--- src/rtl/div_restoring_seq.sv ---
// Multi-cycle restoring divider: one shared WIDTH+1-bit subtractor, one quotient bit per cycle.
// Optional signed support (abs at start, sign fixup at the end) is enabled by defining DIV_SIGNED_EN.

module substract #(
    parameter int WIDTH = 33
) (
    input  logic [WIDTH-1:0] A_i,
    input  logic [WIDTH-1:0] B_i,
    input  logic             Bin_i,
    output logic [WIDTH-1:0] S_o,
    output logic             Bout_o
);

    logic [WIDTH:0] diff;

    assign diff   = {1'b0, A_i} - {1'b0, B_i} - {{WIDTH{1'b0}}, Bin_i};
    assign S_o    = diff[WIDTH-1:0];
    assign Bout_o = diff[WIDTH];

endmodule

module div_restoring_seq #(
    parameter int WIDTH = 32
) (
    input  logic             clk_i,
    input  logic             rst_i,
    input  logic             start_i,
    input  logic             signed_i,
    input  logic [WIDTH-1:0] dividend_i,
    input  logic [WIDTH-1:0] divisor_i,
    output logic             busy_o,
    output logic             done_o,
    output logic [WIDTH-1:0] quotient_o,
    output logic [WIDTH-1:0] remainder_o
);

    localparam int CW = (WIDTH > 1) ? $clog2(WIDTH) : 1;
    localparam logic [CW-1:0] LAST_ITER = CW'(WIDTH - 1);

    typedef enum logic [1:0] {
        S_IDLE,
        S_RUN,
        S_DONE
    } state_e;

    state_e state_q, state_d;

    logic [WIDTH-1:0] rem_q, rem_d;
    logic [WIDTH-1:0] quo_q, quo_d;
    logic [WIDTH-1:0] dvs_q, dvs_d;
    logic [CW-1:0]    count_q, count_d;
    logic [WIDTH-1:0] quotient_q, quotient_d;
    logic [WIDTH-1:0] remainder_q, remainder_d;

    logic [WIDTH:0]   shifted;
    logic [WIDTH:0]   sub_s;
    logic             sub_bout;
    logic [WIDTH-1:0] iter_rem;
    logic [WIDTH-1:0] iter_quo;
    logic             div_zero;
    logic             last_iter;
    logic [WIDTH-1:0] dvd_mag;
    logic [WIDTH-1:0] dvs_mag;
    logic [WIDTH-1:0] quo_final;
    logic [WIDTH-1:0] rem_final;

`ifdef DIV_SIGNED_EN
    logic neg_quo_q, neg_quo_d;
    logic neg_rem_q, neg_rem_d;
    logic dvd_neg;
    logic dvs_neg;
    logic unused_bits;

    assign unused_bits = ^{sub_s[WIDTH], shifted[WIDTH]};
`else
    logic unused_bits;

    assign unused_bits = ^{sub_s[WIDTH], shifted[WIDTH], signed_i};
`endif

    substract #(WIDTH + 1) u_sub (
        .A_i    (shifted),
        .B_i    ({1'b0, dvs_q}),
        .Bin_i  (1'b0),
        .S_o    (sub_s),
        .Bout_o (sub_bout)
    );

    assign shifted   = {rem_q, quo_q[WIDTH-1]};
    assign iter_rem  = sub_bout ? shifted[WIDTH-1:0] : sub_s[WIDTH-1:0];
    assign iter_quo  = {quo_q[WIDTH-2:0], ~sub_bout};
    assign div_zero  = (divisor_i == '0);
    assign last_iter = (count_q == LAST_ITER);

    // Operand magnitudes and final sign fixup exist only in the signed build.
`ifdef DIV_SIGNED_EN
    assign dvd_neg   = signed_i & dividend_i[WIDTH-1];
    assign dvs_neg   = signed_i & divisor_i[WIDTH-1];
    assign dvd_mag   = dvd_neg ? (~dividend_i + WIDTH'(1)) : dividend_i;
    assign dvs_mag   = dvs_neg ? (~divisor_i + WIDTH'(1)) : divisor_i;
    assign quo_final = neg_quo_q ? (~iter_quo + WIDTH'(1)) : iter_quo;
    assign rem_final = neg_rem_q ? (~iter_rem + WIDTH'(1)) : iter_rem;
`else
    assign dvd_mag   = dividend_i;
    assign dvs_mag   = divisor_i;
    assign quo_final = iter_quo;
    assign rem_final = iter_rem;
`endif

    // NOTE: sequential state uses non-blocking assignments so every flop samples pre-edge values.
    always_ff @(posedge clk_i) begin
        if (rst_i) begin
            state_q <= S_IDLE;
        end else begin
            state_q <= state_d;
        end
    end

    // NOTE: every always_comb output gets a default first, so no path can infer a latch.
    always_comb begin
        state_d = state_q;
        case (state_q)
            S_IDLE: begin
                if (start_i) begin
                    state_d = div_zero ? S_DONE : S_RUN;
                end
            end
            S_RUN: begin
                if (last_iter) begin
                    state_d = S_DONE;
                end
            end
            S_DONE:  state_d = S_IDLE;
            default: state_d = S_IDLE;
        endcase
    end

    always_comb begin
        busy_o      = (state_q != S_IDLE);
        done_o      = (state_q == S_DONE);
        quotient_o  = quotient_q;
        remainder_o = remainder_q;
    end

    always_comb begin
        rem_d       = rem_q;
        quo_d       = quo_q;
        dvs_d       = dvs_q;
        count_d     = count_q;
        quotient_d  = quotient_q;
        remainder_d = remainder_q;
`ifdef DIV_SIGNED_EN
        neg_quo_d   = neg_quo_q;
        neg_rem_d   = neg_rem_q;
`endif
        case (state_q)
            S_IDLE: begin
                if (start_i) begin
                    if (div_zero) begin
                        // Divide-by-zero returns the raw dividend, never sign-fixed.
                        quotient_d  = '1;
                        remainder_d = dividend_i;
                    end else begin
                        rem_d   = '0;
                        quo_d   = dvd_mag;
                        dvs_d   = dvs_mag;
                        count_d = '0;
`ifdef DIV_SIGNED_EN
                        neg_quo_d = dvd_neg ^ dvs_neg;
                        neg_rem_d = dvd_neg;
`endif
                    end
                end
            end
            S_RUN: begin
                rem_d   = iter_rem;
                quo_d   = iter_quo;
                count_d = count_q + CW'(1);
                if (last_iter) begin
                    quotient_d  = quo_final;
                    remainder_d = rem_final;
                end
            end
            default: ;
        endcase
    end

    always_ff @(posedge clk_i) begin
        if (rst_i) begin
            rem_q       <= '0;
            quo_q       <= '0;
            dvs_q       <= '0;
            count_q     <= '0;
            quotient_q  <= '0;
            remainder_q <= '0;
`ifdef DIV_SIGNED_EN
            neg_quo_q   <= 1'b0;
            neg_rem_q   <= 1'b0;
`endif
        end else begin
            rem_q       <= rem_d;
            quo_q       <= quo_d;
            dvs_q       <= dvs_d;
            count_q     <= count_d;
            quotient_q  <= quotient_d;
            remainder_q <= remainder_d;
`ifdef DIV_SIGNED_EN
            neg_quo_q   <= neg_quo_d;
            neg_rem_q   <= neg_rem_d;
`endif
        end
    end

endmodule

--- config.mk ---
export PLATFORM = ihp-sg13g2
export DESIGN_NAME = div_restoring_seq
export DESIGN_NICKNAME = d
export VERILOG_FILES = /design/src/rtl/div_restoring_seq.sv
export SDC_FILE = /design/constraint.sdc
export NUM_CORES = 1
export LEC_CHECK = 0
export ABC_CLOCK_PERIOD_IN_PS = 2300
export BUFFER_PORTS_ARGS = -buffer_cell sg13g2_buf_2
export CAP_MARGIN = 20
export CORE_MARGIN = 30
export CORE_UTILIZATION = 59
export CTS_CLUSTER_DIAMETER = 50
export DETAILED_ROUTE_END_ITERATION = 10
export GPL_TIMING_DRIVEN = 0
export PLACE_DENSITY = 0.91
export RECOVER_POWER = 50
export SLEW_MARGIN = 5
export SYNTH_ARGS = -nofsm -noshare
export SYNTH_HDL_FRONTEND = slang
export SYNTH_SLANG_ARGS = --single-unit
export TNS_END_PERCENT = 10
--- constraint.sdc ---
create_clock -name clk_i -period 2.3 [get_ports clk_i]
set_input_delay 0.23 -clock clk_i [delete_from_list [all_inputs] [get_ports clk_i]]
set_output_delay 0.23 -clock clk_i [all_outputs]
set_load 0.005 [all_outputs]
* Word-level counts from Yosys, hierarchy flattened
Index checks and enable logic that the tools add are counted.
Cells by class: add/sub/neg operators 2, multiply operators 0, divide/modulo/power cells 0, magnitude comparators 0, eq/ne operators 7, shift-type cells 0, muxes and demuxes 22, bitwise operators 2, reductions and logical operators 8
Operator list (number):
- 32-bit two-way mux | 11
- 32-bit one-hot mux with 2 select lines | 4
- 33-bit by 32-bit subtractor with 34-bit output | 1
- 32-bit logical NOT | 1
- 5-bit two-way mux | 2
- 5-bit one-hot mux with 2 select lines | 1
- 2-bit inequality test (second input constant) | 4
- 2-bit two-way mux | 3
- 3-bit AND reduction | 2
- 5-bit by 1-bit adder with 5-bit output (second input constant) | 1
- 5-bit equality test (second input constant) | 1
- 2-bit one-hot mux with 2 select lines | 1
- 4-bit AND reduction | 1
- 2-bit nonzero test | 2
- 2-bit by 1-bit equality test with 1-bit output (second input constant) | 1
- 2-bit equality test (second input constant) | 1
- 2-bit logical NOT | 1
- 1-bit NOT | 2
- 2-bit AND reduction | 1
Word-level totals: register bits after elaboration 167, latch bits 0, bits in writable memories 0, memory bits (read-only) 0, bits of input ports 68, output and inout bits 66, logic and storage cells 48, memories 0

* Logic depth before layout (Yosys ltp)
Gate-level depths: netlist of the first run.
word-level depth 4, mapped depth 17, mapped depth without buffers 12

* Modules after synthesis
A second synthesis of the first run with hierarchy kept.
Unflattened totals: cells, all modules 1613, area total of the unflattened synthesis 22958.4 µm²
By module, submodules not included:
- div_restoring_seq | instances 1, cells an instance 1118, area an instance 18170.8 µm²
- substract | instances 1, cells an instance 495, area an instance 4787.7 µm²

* Worst setup path after synthesis of the first run
Ideal clock, no wire load.
kind register -> register, from register dvs_q[15], to register remainder_q[28] (netlist: remainder_o[28]), arrival time 1.799 ns, required time 2.181 ns, path slack 0.382 ns, cell stages (with the launch flop) 18, period minus slack after synthesis 1.918 ns, cells stage by stage dfrbpq_1 > buf_8 > nor2b_1 > or3_1 > a21oi_1 > nor3_2 > and2_1 > buf_4 > a21o_1 > nand4_1 > buf_4 > a21o_1 > buf_8 > buf_8 > and3_1 > a22oi_1 > nand4_1 > a21o_1
On the way: longest elaborated chain between the ends 4
RTL lines:
- from (decl) | RTL line 50 | logic [WIDTH-1:0] dvs_q, dvs_d;
- from (signal assigned) | RTL line 203 | dvs_q <= dvs_d;
- 33-bit by 32-bit subtractor with 34-bit output | RTL line 16 | assign diff = {1'b0, A_i} - {1'b0, B_i} - {{WIDTH{1'b0}}, Bin_i};
- 32-bit two-way mux | RTL line 90 | assign iter_rem = sub_bout ? shifted[WIDTH-1:0] : sub_s[WIDTH-1:0];
- 32-bit two-way mux | RTL line 179 | if (last_iter) begin
- 32-bit one-hot mux with 2 select lines | RTL line 156 | case (state_q)
- to (signal assigned) | RTL line 206 | remainder_q <= remainder_d;
- to (decl) | RTL line 53 | logic [WIDTH-1:0] remainder_q, remainder_d;
Every way passes these cells. The select of a mux whose other input is x is not followed. A chain may end at the register's enable or synchronous reset.

* Final worst setup path of the first run
from register dvs_q[0], to register remainder_q[15] (netlist: remainder_o[15])
The elaborated chain is that of the path after synthesis.

==> impl_metrics.ini, run 1 <==
[clock_tree]
ctsHoldBuffers = 0
clk-insertion-delay-late_ns = 0.37
htree_levels = 5
cts_max_path_buffers = 3
root_buffer = buf_8
numClockSinks = 167
clkTransAtPathRegs_ns = 0.03
cts_tree = built
cts_buffers = 49

[global_route]
grt_busiest_layer = Metal2
antenna_found_initial = 0
grt_use_metal3 = 0.180
grt_first_pass_wirelength_um = 74000
use_metal4 = 0.0135
grt_use_total = 0.117
grt_max_degree = 17
grt_overflow_total = 0
grt_pass1_vias = 10159
use_metal2 = 0.285

[run_status]
outcome = complete, but fails checks
violations = fanout limit, setup timing

[critical_path]
crit_path_max_fanout = 4
worst_path_max_delay_cell = a221oi_1
cp.required_ns = 2.54
cpPeakStageDelay_ns = 0.46
worstPathCellList = nor2b_2, a221oi_1, nand3b_1, a221oi_1, nor4_2, a21o_1, nor2_1, xnor2_1, nor3_1, xnor2_1, buf_2, a221oi_1, nor2_1
critPathTopFamily = compound AO/OA/AOI/OAI gates
startpoint_type = flip-flop
worst-r2r-cell-count = 13
worst_path_most_repeated_cell = a221oi_1
path_class = flip-flop to flip-flop
r2r_slack_ns = -0.05
crit_buf_inv = 1
arrival_ns = 2.59
r2r-start = dvs_q[0]
worstReg2RegEnd = remainder_o[15]
end_kind = flip-flop

[synth]
synth_seq_cells = 167
ys_types = 36
netlist_top_cells_area = dfrbpq_1, a21oi_1, nor2_1, nand2_1, xnor2_1
synth_ff_type = dfrbpq_1
syn-cell-area_um2 = 18400
syn_inst = 1257
yosysWarnings = 1
yosys-top-cells-count = dfrbpq_1, nor2_1, nand2_1
synth-seq-area-share = 0.445
yosysTopAreaCell = dfrbpq_1
synth_top_area_share = 0.445
avgSynthCellArea_um2 = 14.6
synth_most_common_cell = dfrbpq_1

[drt]
first_iter_violations = 847
avgViaCountPerCell = 6.37
drc = 0
drt_pre_antenna_iters = 5
ant_nets = 0
wl_per_cell_um = 29.8
totalWireLength_um = 50900
vias = 10881

[timing]
worst_slew_pin_slew_ns = 0.492
max_freq_mhz = 425
setup_viol = 8
hold_ws_ns = 0.0378
finClkSkew_ns = 0.00594
rsz0062_at_grt = true
hold_viol = 0
fin_crit_ns = 2.35
period_share = 1.02
drv_fanout = 1
slew_headroom = 0.804
report.final.slew_viol_count = 0
layout_setup_ws_ns = -0.0543

[placed_design]
io_buffers = 131
post-place-ws_ns = -0.508
dpl.hpwl_um = 38800
place_inst = 1624
gp_congestion = 0.543

[die]
io_pins = 134
initial_core_util = 0.600
dieWidth_um = 236
fp.dieH_um = 236
dieArea_um2 = 55900
core_area_um2 = 30600
rows = 46
nWellTaps = 0

[final_layout]
final_cells = 1708
n_antenna_cell = 0
nets = 1771
drive_above_1_share = 0.122
syn2layout_area_growth_pct = 26.0

[pwr]
p_per_area_nw_per_um2 = 433
p_sw_frac = 0.261
p_int_mw = 7.40
seqPwrFrac = 0.422
p_leak_nw = 626
switching_power_mw = 2.62
ir_drop_uv = 11600
combPwrFrac = 0.272
p_clk_frac = 0.306

[worst_hold_path]
hold_path.startpoint = divisor_i[12]
whs_path_depth = 3
hold_path_class = primary input to flip-flop
min_to = dvs_q[12]

[run]
max-cap-violations = 0
final cells by class:
type | instances | area (um^2)
buffer | 100 | 978
clock inverter | 7 | 38.1
fill | 1313 | 7490
tie | 167 | 1210
multi-input combinational | 945 | 9030
inverter | 33 | 181
sequential | 167 | 8210
timing repair buffer | 240 | 1990
clock buffer | 49 | 1500
kinds of logic after synthesis:
family,count (synthesis),share of synthesized area
DFF,167,0.445
other,1,0.000395
buffers and inverters,144,0.0698
xor gates and xnor gates,62,0.0490
and+or+nand+nor,593,0.272
AOI/OAI and AO/OA,290,0.163
state kept, by name, summed over array words and instances, names as in the netlist:
name	count
dvs_q	32
quo_q	32
quotient_o	32
rem_q	32
remainder_o	32
count_q	5
state_q	2
per-stage QoR:
step | power [mW] | setup TNS, ns | util | cell area [um^2]
2_1_floorplan | 5.85 | 0 | - | 19600
3_3_place_gp | 6.35 | -0.112 | 0.678 | 20800
3_5_place_dp | 6.48 | -14.22 | 0.694 | 21300
4_1_cts | 9.68 | -0.0382 | 0.749 | 23000
5_1_grt | 10.3 | -1.74 | 0.756 | 23100
6_report | 10.0 | -0.186 | 0.756 | 23100
cell usage in the layout (no fill, tap or decap), types with 48 or more instances in the layout:
cell type  synthesis  final
buf_1             75    235
a21oi_1          144    138
dfrbpq_1         167    153
tiehi              1    167
nor2_1           162    160
o21ai_1           65     65
buf_2             15     82
and2_1            53     52
nand2_1          161    161
nor3_1            48     48
worst max-delay path by stage:
stage                       start  cells past startpoint               to
floorplan               dvs_q[15]                     17  remainder_o[28]
global placement    divisor_i[24]                     12  remainder_o[20]
detailed placement      dvs_q[15]                     20  remainder_o[12]
CTS                     quo_q[31]                     14  remainder_o[19]
global route             rem_q[4]                     13  remainder_o[19]
finish                   dvs_q[0]                     13  remainder_o[15]
tightest hold or removal path, delay by kind of cell:
kind	cells	cell delay, ns
AO/OA/AOI/OAI	1	0.05
AND/OR/NAND/NOR	1	0.03
buffers and inverters	1	0.06
layer usage:
layer	wire length, um	vias to the layer above
Metal1	-	5112
Metal2	23500	4988
Metal3	21700	750
Metal4	5300	31
Metal5	410	-
power by group through the flow:
stage               Clock [mW]  Combinational (mW)  Sequential (mW)
CTS                       3.06                2.41             4.21
global placement             0                2.13             4.23
global route              3.20                2.87             4.23
finish                    3.06                2.72             4.23
detailed placement           0                2.25             4.23
floorplan                    0                1.65             4.20
repair_timing:
item / CTS / global route
setup buffers: 12 / 27
pin swaps: 18 / 28
resized for setup: 21 / 39
endpoints found under the setup margin: 52 / 46
Note: power is estimated with default switching activity, not from simulation.
==> run 2: changes to the inputs <==
--- a/config.mk
+++ b/config.mk
@@ -5,7 +5,6 @@
 export SDC_FILE = /design/constraint.sdc
 export NUM_CORES = 1
 export LEC_CHECK = 0
-export ABC_CLOCK_PERIOD_IN_PS = 2300
 export BUFFER_PORTS_ARGS = -buffer_cell sg13g2_buf_2
 export CAP_MARGIN = 20
 export CORE_MARGIN = 30
@@ -13,7 +12,7 @@
 export CTS_CLUSTER_DIAMETER = 50
 export DETAILED_ROUTE_END_ITERATION = 10
 export GPL_TIMING_DRIVEN = 0
-export PLACE_DENSITY = 0.91
+export PLACE_DENSITY = 0.82
 export RECOVER_POWER = 50
 export SLEW_MARGIN = 5
 export SYNTH_ARGS = -nofsm -noshare
==> run 2 against run 1 <==
  * The run ends with fanout limit unresolved
  * Clock skew increased by 0.00088 ns
  * Sequential share of layout area decreased by 0.19 points
  * Clock power is essentially flat
  * Worst setup slack improved by 0.078 ns
  * Core utilization grew 0.40 points
  * Design area grew 0.53%
  * Fmax grew 3.4%
  * Sequential power about the same
  * Largest power group unchanged
  * Highest routed layer unchanged
==> impl_metrics.ini, run 2 (synthesis results as in run 1) <==
[clock_tree]
numClockSinks = 167
htree_levels = 5
cts_max_path_buffers = 3
cts_tree = built
clk-insertion-delay-late_ns = 0.37
ctsHoldBuffers = 0
root_buffer = buf_8
cts_buffers = 49
clkTransAtPathRegs_ns = 0.03

[critical_path]
path_class = flip-flop to flip-flop
worstReg2RegEnd = rem_q[11]
end_kind = flip-flop
r2r_slack_ns = 0.02
arrival_ns = 2.53
cp.required_ns = 2.55
crit_path_max_fanout = 8
worst-r2r-cell-count = 18
startpoint_type = flip-flop
r2r-start = dvs_q[15]

[die]
core_area_um2 = 30600
io_pins = 134
rows = 46
dieArea_um2 = 55900
fp.dieH_um = 236
nWellTaps = 0
initial_core_util = 0.600
dieWidth_um = 236

[run_status]
outcome = complete, but fails checks
violations = fanout limit

[final_layout]
syn2layout_area_growth_pct = 26.7
final_util = 0.760
fill_cells = 1381
n_antenna_cell = 0
final_common_cell = buf_1
final_cell_area_um2 = 23300
mostFrequentLayoutCells = buf_1, tiehi, nand2_1
drive_above_1_share = 0.125
nets = 1777

[drt]
avgViaCountPerCell = 6.09
first_iter_violations = 706
drt_pre_antenna_iters = 5
totalWireLength_um = 50100
ant_nets = 0
drc = 0
vias = 10435
highest_layer = Metal5
wl_per_cell_um = 29.2
routedLengthmetal2_um = 24400
wl_metal4_um = 3580
wl_metal3_um = 22100

[run]
max-cap-violations = 0

[worst_hold_path]
min_to = dvs_q[27]
hold_path_class = primary input to flip-flop
hold_path.startpoint = divisor_i[27]
whs_path_depth = 3

[pwr]
p_sw_frac = 0.262
seqPwrFrac = 0.417
combPwrFrac = 0.278
p_total_mw = 10.1
p_per_area_nw_per_um2 = 435
ir_drop_uv = 5910
p_clk_frac = 0.304
p_int_mw = 7.47
switching_power_mw = 2.65
p_leak_nw = 602

[placed_design]
placedInstanceArea_um2 = 21300
io_buffers = 131
gp_congestion = 0.551
dpl.hpwl_um = 39800

[timing]
max_freq_mhz = 439
report.final.slew_viol_count = 0
hold_ws_ns = 0.0388
finClkSkew_ns = 0.00682
slew_headroom = 0.854
setup_viol = 0
fin_crit_ns = 2.28
hold_viol = 0
rsz0062_at_grt = true
worst_slew_pin_slew_ns = 0.367
period_share = 0.990
drv_fanout = 1

[global_route]
grt_use_total = 0.115
antenna_found_initial = 0
grt_max_degree = 17
grt_pass1_vias = 10008
grt_first_pass_wirelength_um = 72800
grt_overflow_total = 0
==> run 2: cell count changes in the layout (fill, tap and decap cells not counted), sizes merged <==
cell	delta
buf	+6
==> run 2: what timing repair did <==
action,in CTS,in global routing
pin swaps,20,32
setup endpoints to repair,55,47
resized for setup,20,48
setup buffers,14,30
endpoints found under the hold margin,0,0
==> run 2: worst max-delay path by stage <==
| stage | startpoint | to | slack [ns] |
|---|---|---|---|
| final | dvs_q[15] | rem_q[11] | 0.02 |
| after global routing | rem_q[9] | remainder_o[11] | -0.11 |
| after CTS | dvs_q[15] | remainder_o[29] | -0.03 |
| after detailed placement | dvs_q[15] | remainder_o[29] | -0.51 |
| after global placement | divisor_i[7] | remainder_o[20] | -0.1 |
| after floorplan | dvs_q[15] | remainder_o[28] | 0.38 |
==> run 2: per-stage QoR <==
stage | TNS (ns) | setup slack, ns | std cells
floorplan | 0 | 0.382 | 1423
global placement | -0.211 | -0.0994 | 1554
detailed placement | -14.75 | -0.508 | 1624
CTS | -0.0826 | -0.0290 | 1688
global route | -1.52 | -0.115 | 1714
finish | 0 | 0.0235 | 1714
==> run 2: layout make-up <==
type	instances	area (um^2)	area share
clock buffers	49	1500	0.0647
tie cells	167	1210	0.0521
inverters	33	181	0.00780
clock inverters	7	38.1	0.00164
multi-input cells	945	9070	0.390
repair buffers	245	2050	0.0881
plain buffers	101	1010	0.0432
flip-flops and latches	167	8210	0.353
==> run 2: metal layers <==
metal   global-route usage  up-vias
Metal5                   0        -
Metal4             0.00527        9
Metal3               0.185      531
Metal2               0.281     4772
Metal1                   -     5123
==> run 2: critical path, stage by stage (launching register included) <==
cell,delay (ns)
dfrbpq_2,0.20
buf_16,0.08
nor2b_2,0.13
nor2_2,0.05
a221oi_1,0.22
a21oi_2,0.15
o21ai_1,0.12
a21o_1,0.09
nand4_1,0.11
buf_4,0.11
a21o_1,0.12
buf_8,0.09
buf_16,0.08
buf_16,0.07
buf_16,0.07
nand3_1,0.05
xnor2_1,0.19
buf_1,0.12
a21o_1,0.10
==> run 2: power groups by stage <==
stage | Clock [mW] | Sequential, mW | Combinational, mW
2_1_floorplan | 0 | 4.20 | 1.65
3_3_place_gp | 0 | 4.23 | 2.16
3_5_place_dp | 0 | 4.24 | 2.28
4_1_cts | 3.08 | 4.21 | 2.43
5_1_grt | 3.21 | 4.23 | 3.00
6_report | 3.08 | 4.22 | 2.82
==> run 3: changes to the inputs <==
--- a/config.mk
+++ b/config.mk
@@ -8,11 +8,10 @@
 export BUFFER_PORTS_ARGS = -buffer_cell sg13g2_buf_2
 export CAP_MARGIN = 20
 export CORE_MARGIN = 30
-export CORE_UTILIZATION = 59
+export CORE_UTILIZATION = 35
 export CTS_CLUSTER_DIAMETER = 50
 export DETAILED_ROUTE_END_ITERATION = 10
 export GPL_TIMING_DRIVEN = 0
-export PLACE_DENSITY = 0.82
 export RECOVER_POWER = 50
 export SLEW_MARGIN = 5
 export SYNTH_ARGS = -nofsm -noshare
==> run 3 against run 2 <==
  * The run still ends with fanout limit unresolved
  * Clock-buffer cell count did not move
  * Non-clock buffer count shrank 4
  * Core utilization decreased by 31 points
  * Via count down 5.5%
  * Wire length up 1.0%
  * Global-route usage fell by 3.8 points
  * Clock skew is 0.00063 ns higher
  * Design area about the same
  * Worst hold slack worse by 0.0018 ns
  * First-iteration DRC count down 29%
  * Clock power about the same
  * Critical path depth down 3
  * Critical path type unchanged
  * Critical endpoint is now remainder_o[24]
==> impl_metrics.ini, run 3 (synthesis results as in run 1) <==
[clock_tree]
numClockSinks = 167
root_buffer = buf_8
clkTransAtPathRegs_ns = 0.03
cts_tree = built
cts_max_path_buffers = 3
htree_levels = 5
cts_buffers = 49
clk-insertion-delay-late_ns = 0.37
ctsHoldBuffers = 0

[critical_path]
cpPeakStageDelay_ns = 0.19
critPathTopFamily = compound AO/OA/AOI/OAI gates
arrival_ns = 2.46
crit_buf_inv = 3
crit_path_max_fanout = 7
cp.required_ns = 2.53
startpoint_type = flip-flop
worstPathCellList = nor2b_2, a221oi_1, o21ai_1, nand2_2, a21oi_2, a21o_1, nand4_1, buf_4, a21o_1, buf_8, buf_16, nand2_1, nor2_2, xnor2_1, a221oi_1
path_class = flip-flop to flip-flop
end_kind = flip-flop
worst_path_max_delay_cell = dfrbpq_2

[die]
io_pins = 134
rows = 60
dieWidth_um = 289
nWellTaps = 0
dieArea_um2 = 83600
initial_core_util = 0.354
fp.dieH_um = 289
core_area_um2 = 51800

[final_layout]
seq_area_um2 = 8210
final_cell_area_um2 = 23300
multi_input_area_um2 = 9080
fill_cells = 3187
mostFrequentLayoutCells = buf_1, tiehi, nor2_1, nand2_1, dfrbpq_1
n_antenna_cell = 0
drive_above_1_share = 0.125
nets = 1773
final_common_cell = buf_1
syn2layout_area_growth_pct = 26.6
final_cells = 1710

[timing]
report.final.slew_viol_count = 0
max_freq_mhz = 447
finClkSkew_ns = 0.00745
layout_setup_ws_ns = 0.0646
slew_headroom = 0.874
worst_slew_pin_slew_ns = 0.316
hold_viol = 0
period_share = 0.972
rsz0062_at_grt = true
hold_ws_ns = 0.0370
fin_crit_ns = 2.24
drv_fanout = 1
setup_viol = 0

[drt]
first_iter_violations = 502
totalWireLength_um = 50600
avgViaCountPerCell = 5.77
routedLengthmetal2_um = 26200
wl_metal4_um = 1360
vias = 9865
wl_metal3_um = 23100
drc = 0
ant_nets = 0
wl_per_cell_um = 29.6
drt_pre_antenna_iters = 5

[run_status]
outcome = complete, but fails checks
violations = fanout limit

[placed_design]
io_buffers = 131
gp_congestion = 0.534
placedInstanceArea_um2 = 21300
place_inst = 1624
post-place-ws_ns = -0.543
dpl.hpwl_um = 41400

[pwr]
ir_drop_uv = 10300
p_per_area_nw_per_um2 = 431
p_leak_nw = 1900

[run]
max-cap-violations = 0

[global_route]
grt_use_total = 0.0777
grt_first_pass_wirelength_um = 74100
grt_overflow_total = 0
grt_max_degree = 17
antenna_found_initial = 0
grt_pass1_vias = 9789

[worst_hold_path]
hold_path_class = primary input to flip-flop
run 3: final cells by class:
cell class | instances | area share
Timing Repair Buffer | 242 | 0.0865
Buffer | 100 | 0.0438
Tie cell | 167 | 0.0521
Sequential cell | 167 | 0.353
Clock inverter | 7 | 0.00164
Clock buffer | 49 | 0.0647
Multi-Input combinational cell | 945 | 0.390
Inverter | 33 | 0.00780
run 3: worst register-to-register path, stage by stage (launching register included):
cell and delay [ns]:
dfrbpq_2 0.19, nor2b_2 0.13, a221oi_1 0.13, o21ai_1 0.17
nand2_2 0.10, a21oi_2 0.13, a21o_1 0.14, nand4_1 0.15
buf_4 0.12, a21o_1 0.12, buf_8 0.09, buf_16 0.08
nand2_1 0.14, nor2_2 0.08, xnor2_1 0.16, a221oi_1 0.17
run 3: worst paths after layout:
| path | start | end | slack [ns] | cells after the start |
|---|---|---|---|---|
| hold reg to reg | remainder_o[6] | remainder_o[6] | 0.30 | 2 |
| setup / recovery | dvs_q[0] | remainder_o[24] | 0.06 | 15 |
| setup reg to reg | dvs_q[0] | remainder_o[24] | 0.06 | 15 |
| hold / removal | divisor_i[18] | dvs_q[18] | 0.04 | 3 |
run 3: what timing repair did:
item,4_1_cts,5_1_grt
setup buffers,12,29
endpoints found under the setup margin,53,50
resized for setup,18,55
pin swaps,13,35
run 3: metal layers:
metal,global-route usage,part of all wire
Metal4,0.00288,0.027
Metal5,0,0.000079
Metal2,0.186,0.52
Metal3,0.128,0.46
run 3: power by group:
| part | total [mW] | switching, mW | internal, mW |
|---|---|---|---|
| clock | 3.09 | 1.02 | 2.07 |
| sequential | 4.22 | 0.0861 | 4.13 |
| combinational | 2.71 | 1.50 | 1.21 |
| total | 10.0 | 2.61 | 7.41 |
run 3: stage by stage:
step	power [mW]	setup TNS, ns	utilization
finish	10.0	0	0.449
global route	10.4	-1.16	0.449
CTS	9.72	0	0.443
detailed placement	6.53	-17.01	0.410
global placement	6.42	-0.250	0.401
floorplan	5.85	0	-
